File: config.mk
export PLATFORM = asap7
export DESIGN_NAME = icache_repl_sel
export DESIGN_NICKNAME = d
export VERILOG_FILES = /design/src/rtl/icache_repl_sel.sv
export SDC_FILE = /design/constraint.sdc
export NUM_CORES = 1
export LEC_CHECK = 0
export ABC_AREA = 1
export BUFFER_PORTS_ARGS = -buffer_cell BUFx2_ASAP7_75t_R
export CORE_MARGIN = 1
export CORE_UTILIZATION = 57
export CORNER = WC
export DETAILED_ROUTE_END_ITERATION = 16
export PLACE_DENSITY = 0.87
export SLEW_MARGIN = 20
export SYNTH_ARGS = -nofsm -noshare
export SYNTH_HDL_FRONTEND = slang
export SYNTH_SLANG_ARGS = --single-unit
File: constraint.sdc
# times in ps, capacitances in fF
create_clock -name clk_i -period 705 [get_ports clk_i]
set_input_delay 0 -clock clk_i [delete_from_list [all_inputs] [get_ports clk_i]]
set_output_delay 0 -clock clk_i [all_outputs]
set_load 0.5 [all_outputs]
File: src/rtl/icache_repl_sel.sv
// Refill-victim way selector: invalid-way preference, lock mask, LFSR or round-robin policy.
// Latency: one cycle from sampled req_i to registered gnt_o/way_o/way_oh_o/err_o.
// Backpressure: none; accepts a request every cycle and returns exactly one grant per request.
module icache_repl_sel #(
  parameter int N_WAY  = 4,
  parameter int LFSR_W = 8,
  localparam int WAY_W = $clog2(N_WAY)
) (
  input  logic              clk_i,
  input  logic              rst_i,
  input  logic              mode_i,
  input  logic              req_i,
  input  logic [N_WAY-1:0]  valid_i,
  input  logic [N_WAY-1:0]  lock_i,
  input  logic              seed_we_i,
  input  logic [LFSR_W-1:0] seed_i,
  output logic              gnt_o,
  output logic [WAY_W-1:0]  way_o,
  output logic [N_WAY-1:0]  way_oh_o,
  output logic              err_o
);

  // Feedback tap positions for the two supported LFSR widths.
  localparam int TAP_A = (LFSR_W == 16) ? 15 : 7;
  localparam int TAP_B = (LFSR_W == 16) ? 14 : 3;
  localparam int TAP_C = (LFSR_W == 16) ? 12 : 2;
  localparam int TAP_D = (LFSR_W == 16) ? 3  : 1;

  logic [LFSR_W-1:0] lfsr_q, lfsr_d;
  logic [WAY_W-1:0]  rr_ptr_q, rr_ptr_d;
  logic              gnt_q;
  logic [WAY_W-1:0]  way_q;
  logic [N_WAY-1:0]  way_oh_q;
  logic              err_q;

  logic              all_locked;
  logic              free_found;
  logic [WAY_W-1:0]  free_way;
  logic [WAY_W-1:0]  cand;
  logic [WAY_W-1:0]  idx;
  logic              scan_found;
  logic [WAY_W-1:0]  scan_way;
  logic              policy;
  logic [WAY_W-1:0]  sel_way;
  logic [N_WAY-1:0]  sel_oh;

  // XNOR feedback, shift left; all-ones is the lockup state, so all-zero is a legal start.
  function automatic logic [LFSR_W-1:0] lfsr_step(input logic [LFSR_W-1:0] s);
    logic fb;
    fb = ~(s[TAP_A] ^ s[TAP_B] ^ s[TAP_C] ^ s[TAP_D]);
    return {s[LFSR_W-2:0], fb};
  endfunction

  // Victim choice: all-locked error, else lowest free invalid way, else policy candidate with locked-way skip.
  always_comb begin
    all_locked = &lock_i;
    free_found = 1'b0;
    free_way   = '0;
    for (int i = 0; i < N_WAY; i++) begin
      if (!free_found && !valid_i[i] && !lock_i[i]) begin
        free_found = 1'b1;
        free_way   = WAY_W'(i);
      end
    end

    cand       = mode_i ? rr_ptr_q : lfsr_q[WAY_W-1:0];
    idx        = '0;
    scan_found = 1'b0;
    scan_way   = cand;
    // N_WAY is a power of two, so the WAY_W-bit add wraps naturally.
    for (int i = 0; i < N_WAY; i++) begin
      idx = cand + WAY_W'(i);
      if (!scan_found && !lock_i[idx]) begin
        scan_found = 1'b1;
        scan_way   = idx;
      end
    end

    policy  = !all_locked && !free_found;
    sel_way = all_locked ? '0 : (free_found ? free_way : scan_way);
    sel_oh  = all_locked ? '0 : (N_WAY'(1) << sel_way);
  end

  // Next policy state: only the active mode advances, and a seed write overrides any advance.
  always_comb begin
    lfsr_d   = lfsr_q;
    rr_ptr_d = rr_ptr_q;
    if (req_i && policy && !mode_i) begin
      lfsr_d = lfsr_step(lfsr_q);
    end
    if (req_i && policy && mode_i) begin
      rr_ptr_d = sel_way + WAY_W'(1);
    end
    if (seed_we_i) begin
      lfsr_d = (&seed_i) ? '0 : seed_i;
    end
  end

  // Register policy state and the grant; reset drops any in-flight grant.
  always_ff @(posedge clk_i) begin
    if (rst_i) begin
      lfsr_q   <= '0;
      rr_ptr_q <= '0;
      gnt_q    <= 1'b0;
      way_q    <= '0;
      way_oh_q <= '0;
      err_q    <= 1'b0;
    end else begin
      lfsr_q   <= lfsr_d;
      rr_ptr_q <= rr_ptr_d;
      gnt_q    <= req_i;
      if (req_i) begin
        way_q    <= sel_way;
        way_oh_q <= sel_oh;
        err_q    <= all_locked;
      end
    end
  end

  assign gnt_o    = gnt_q;
  assign way_o    = way_q;
  assign way_oh_o = way_oh_q;
  assign err_o    = err_q;

endmodule

==> After elaboration in Yosys (flattened, before gate mapping) <==
Cells that the tools add are included.
{ "word_totals": {"reg_bits": 18, "output_inout_bits": 8, "wordCells": 83} }
{ "classes": {"add_sub_neg": 4, "magnitude_cmp": 4, "shift": 1, "n_mux": 28, "bitwise_logic": 4, "n_reduce_logical": 36} }
{ "op_table": {"columns": ["op", "count"], "rows": [
  ["two-way mux 8 bit", 3],
  ["logical NOT 1 bit", 19],
  ["two-way mux 2 bit", 8],
  ["logical AND 1 bit", 14],
  ["< comparator 2 x 3 -> 1 bit (second input constant)", 4],
  ["two-way mux 1 bit", 12],
  ["binary-select mux 1 bit (select 2 bit)", 4],
  ["AND reduction 8 bit", 1],
  ["adder 2 x 1 -> 2 bit (second input constant)", 2],
  ["adder 2 bit (second input constant)", 2],
  ["two-way mux 4 bit", 1],
  ["AND reduction 4 bit", 1],
  ["<< shifter 1 x 2 -> 4 bit (first input constant)", 1],
  ["XOR 1 bit", 3],
  ["nonzero test 2 bit", 1],
  ["NOT 1 bit", 1]
]} }

==> Longest topological paths before layout <==
{ "depth": {"ltp_word": 21, "depth_mapped": 15, "depth_no_buf": 14} }

==> Worst setup path before layout <==
Ideal clock, no wire load.
{ "synth_path": {"path_type": "register -> register", "startpoint": "reg lfsr_q[0]", "endpoint": "reg way_oh_q[1], in the netlist way_oh_o[1]", "setup_time_ps": 30.0, "t_arrival_ps": 483.9, "t_required_ps": 675.0, "setup_slack_ps": 191.1, "stages_incl_launch_ff": 14, "synth_period_minus_slack_ps": 513.9, "path_cell_list": "DFFHQNx1 > INVx1 > NOR2x2 > NOR2x1 > NOR2x1 > OAI21x1 > NAND2x2 > NOR2x2 > OAI21x1 > AOI21x1 > NOR2x2 > NOR2x2 > NAND2x2 > AOI21x1"} }
{ "synth_between": {"elab_chain_cells": 17, "elab_cells_between_ends": 30, "classes_between": "add/sub: 3; shift: 1; mux: 18; reduce/logical: 8"} }
{ "synth_rtl": {"columns": ["element", "line", "source"], "rows": [
  ["start, declared", "29", "logic [LFSR_W-1:0] lfsr_q, lfsr_d;"],
  ["start signal, assigned", "109", "lfsr_q <= lfsr_d;"],
  ["two-way mux 2 bit *", "66", "cand = mode_i ? rr_ptr_q : lfsr_q[WAY_W-1:0];"],
  ["adder 2 x 1 -> 2 bit", "72", "idx = cand + WAY_W'(i);"],
  ["binary-select mux 1 bit (select 2 bit)", "73", "if (!scan_found && !lock_i[idx]) begin"],
  ["two-way mux 1 bit (implied by the code)", "73", null],
  ["logical NOT 1 bit", "73", null],
  ["logical AND 1 bit", "73", null],
  ["two-way mux 1 bit", "73", null],
  ["logical NOT 1 bit", "73", null],
  ["logical AND 1 bit", "73", null],
  ["two-way mux 1 bit", "73", null],
  ["logical NOT 1 bit", "73", null],
  ["logical AND 1 bit", "73", null],
  ["two-way mux 2 bit *", "73", null],
  ["two-way mux 2 bit * (2 in a row)", "80", "sel_way = all_locked ? '0 : (free_found ? free_way : scan_way);"],
  ["<< shifter 1 x 2 -> 4 bit *", "81", "sel_oh = all_locked ? '0 : (N_WAY'(1) << sel_way);"],
  ["two-way mux 4 bit *", "81", null],
  ["end signal, assigned", "114", "way_oh_q <= sel_oh;"],
  ["end, declared", "33", "logic [N_WAY-1:0] way_oh_q;"]
]} }
Mark *: on every way between the ends. The rest lies on a longest branch, timed or not. The select of a mux whose other input is x is not followed.
A chain may end at the register's enable or synchronous reset.

==> Worst setup path after layout <==
{ "layout_path": {"startpoint": "reg lfsr_q[0]", "endpoint": "reg way_oh_q[0], in the netlist way_oh_o[0]"} }
Same word-level chain as after synthesis.

==> flow_metrics.py <==
metrics = {
    "synthesis": {
        "synth_cell_type_count": 27,
        "ys_seq_area_share_pct": 20.8,
        "yosys.area_share.simple_pct": 30.5,
        "netlist_area_um2": 25.2,
        "synth_fa_ha_area_share_pct": 0,
        "synth_comb_area_leader": "compound AO/OA/AOI/OAI gates",
        "syn_area_per_cell_um2": 0.114,
        "synth_compound_area_share_pct": 33.1,
        "synth_top_cell_area_share_pct": 20.8,
        "synth_nets": 242,
        "synth-xor-area-share_pct": 3.18,
        "synth_seq_cells": 18,
        "synth_area_leaders": "DFFHQNx1 21%, OAI21x1 12%, AOI21x1 8.3%, NAND2x1 8.3%, NOR2x1 7.3%",
        "post-synth-top-area-cell": "DFFHQNx1",
        "yosysWarnings": 1,
        "syn_inst": 221,
    },
    "place": {
        "io_buffers": 28,
        "placed_area_um2": 27.4,
        "pre_cts_ws_ps": 158,
        "hpwl_um": 345,
        "gp_congestion": 0.485,
        "dp.cells": 283,
    },
    "floorplanning": {
        "core_area_um2": 42.7,
        "fp-row-count": 24,
        "die_h_um": 8.65,
        "start_util_pct": 59.1,
        "io-pin-count": 29,
        "dieArea_um2": 74.9,
        "die_x_um": 8.65,
    },
    "timing": {
        "layout_setup_ws_ps": 139,
        "finalSetupTns_ps": 0,
        "worst_pin_slew_ps": 199,
        "layout_min_cycle_time_ps": 566,
        "setup_viol": 0,
        "hold_viol_final": 0,
        "period_share_pct": 80.3,
        "slew_violations": 0,
        "fin_worst_skew_ps": 7.24,
        "holdWs_ps": 4.68,
        "max_freq_mhz": 1770,
        "rsz0062_at_grt": "no",
        "maxSlewHeadroom_pct": 37.7,
    },
    "pwr": {
        "netSwitchingPower_mw": 0.0292,
        "pwr-share-clk_pct": 16.9,
        "pwr-share-seq_pct": 36.6,
        "power.leakage_nw": 288,
        "swShare_pct": 38.7,
        "p_per_area_nw_per_um2": 2680,
        "share_comb_of_total_power_pct": 46.4,
        "vdd_drop_max_mv": 0.707,
        "internal-power_mw": 0.0459,
        "totalPowerFinal_mw": 0.0754,
    },
    "layout": {
        "final_common_cell": "BUFx2",
        "num-fill-cells": 241,
        "multiInputGateArea_um2": 16.9,
        "drive_above_1_share_pct": 33.5,
        "final_area_um2": 28.1,
        "area_growth_pct": 11.6,
        "final_cell_mix": "37 x BUFx2, 33 x INVx1, 27 x OAI21x1",
        "n_antenna_cell": 0,
        "layout.nets": 267,
        "fin_util_pct": 65.9,
        "layoutNonFillerInstCount": 293,
        "seqCellArea_um2": 5.25,
    },
    "worst_setup_path": {
        "worstPathCellList": "INVx1, NOR2x2, NOR2x1, NOR2x1, OAI21x1, NAND2x2, NOR2x2, OAI21x1, AOI21x1, NOR3x1, NAND2x1, AOI21x1, BUFx2",
        "crit_family": "simple AND/OR/NAND/NOR gates",
        "cp_max_fo": 6,
        "cp_data_required_time_ps": 771,
        "worst_setup_path_start_kind": "flip-flop",
        "crit_buf_inv": 2,
        "crit_path_end_kind": "flip-flop",
        "setup.worst_path.start": "lfsr_q[0]$_SDFFE_PP0P_",
        "worstPathArrival_ps": 632,
        "rr_startpoint": "lfsr_q[0]$_SDFFE_PP0P_",
        "slowest_stage": "DFFHQNx1",
        "slowest_delay_ps": 121,
        "crit_type": "flip-flop to flip-flop",
    },
    "status": {
        "outcome": "completed",
    },
    "clock_tree": {
        "cts_buffers": 3,
        "clk_pin_slew_ps": 51,
        "clk_path_buf_depth": 2,
        "htree_levels": 1,
        "clk_latency_ps": 67,
        "tritoncts": "done",
        "cts_sinks": 18,
        "cts_setup_buffers": 0,
        "cts_root_buffer": "BUFx2",
    },
    "global_route": {
        "grt_pass1_wl_um": 737,
        "grt.overflow.total": 0,
        "track_usage_pct": 7.36,
        "grt_max_degree": 17,
        "grt_pass1_vias": 1754,
    },
    "detailed_routing": {
        "m2Wirelength_um": 153,
        "dr.pass1.iters": 3,
        "avgViaCountPerCell": 6.00,
        "wl_m3_um": 202,
        "wl_per_cell_um": 1.40,
        "dr_wl_m4_um": 33,
        "remaining_drc_errors": 0,
        "drt_iter0_markers": 34,
        "wl_um": 409,
        "vias": 1759,
        "ant_nets": 0,
    },
    "flow_run": {
        "drv_cap": 0,
    },
    "hold_path": {
        "hp-start": "seed_i[2]",
        "hold_class": "input port to flip-flop",
    },
}
## worst register-to-register path, stage by stage (launching register included)
cell,delay [ps]
DFFHQNx1,121
INVx1,44
NOR2x2,38
NOR2x1,53
NOR2x1,42
OAI21x1,39
NAND2x2,22
NOR2x2,23
OAI21x1,19
AOI21x1,37
NOR3x1,45
NAND2x1,33
AOI21x1,17
BUFx2,30
## power by group through the flow
stage / Sequential, mW / Clock [mW] / Combinational (mW)
2_1_floorplan: 0.0284 / 0 / 0.0309
3_3_place_gp: 0.0286 / 0 / 0.0343
3_5_place_dp: 0.0286 / 0 / 0.0346
4_1_cts: 0.0276 / 0.0129 / 0.0351
5_1_grt: 0.0277 / 0.0136 / 0.0369
6_report: 0.0276 / 0.0128 / 0.0350
## cells by family (layout without fill, tap and decap cells)
| group | after synthesis | count (layout) |
|---|---|---|
| compound gates | 73 | 73 |
| simple gates | 73 | 73 |
| buf+inv | 52 | 76 |
| flops | 18 | 18 |
| xor+xnor | 5 | 5 |
## sequential cells by signal (all words and copies together) (netlist names)
name	flops
err_o	1
gnt_o	1
lfsr_q	8
rr_ptr_q	2
way_o	2
way_oh_o	4
## metal layers
layer,GRT usage [%],part of all wire (%),vias up
M1,-,-,758
M2,15.9,37,907
M3,14.8,49,74
M4,2.23,8.1,20
M5,2.68,4.6,0
M6,0,0,0
M7,0,0,-
## area by class of cell
class / count / share of cell area (%)
tap: 48 / 4.97
multi-input combinational: 151 / 59.9
sequential: 18 / 18.7
inverter: 38 / 6.48
clock buffer: 4 / 1.19
timing repair buffer: 34 / 8.81
## Yosys cell counts (all sizes together)
master,count
DFFHQN,18
AO21,8
NAND3,1
XNOR2,2
AOI21,18
OR3,2
XOR2,3
AND2,4
OA21,3
AO22,8
NAND2,34
OA211,9
NOR3,1
BUF,14
AND4,3
INV,38
OAI21,27
NOR2,28
## what timing repair did
| action | in CTS | in global routing |
|---|---|---|
| endpoints found under the hold margin | 10 | 1 |
| gates resized for setup | 0 | 0 |
| hold buffers | 5 | 1 |
## path summary, 6_finish.rpt
| check | slack, ps | cells after the start | end |
|---|---|---|---|
| setup reg to reg | 139 | 13 | way_oh_o[0]$_SDFFE_PP0P_ |
| hold / removal | 5 | 3 | lfsr_q[2]$_SDFFE_PP0P_ |
| setup / recovery | 139 | 13 | way_oh_o[0]$_SDFFE_PP0P_ |
| hold reg to reg | 97 | 3 | way_o[1]$_SDFFE_PP0P_ |
Note: power is estimated with default switching activity, not from simulation.
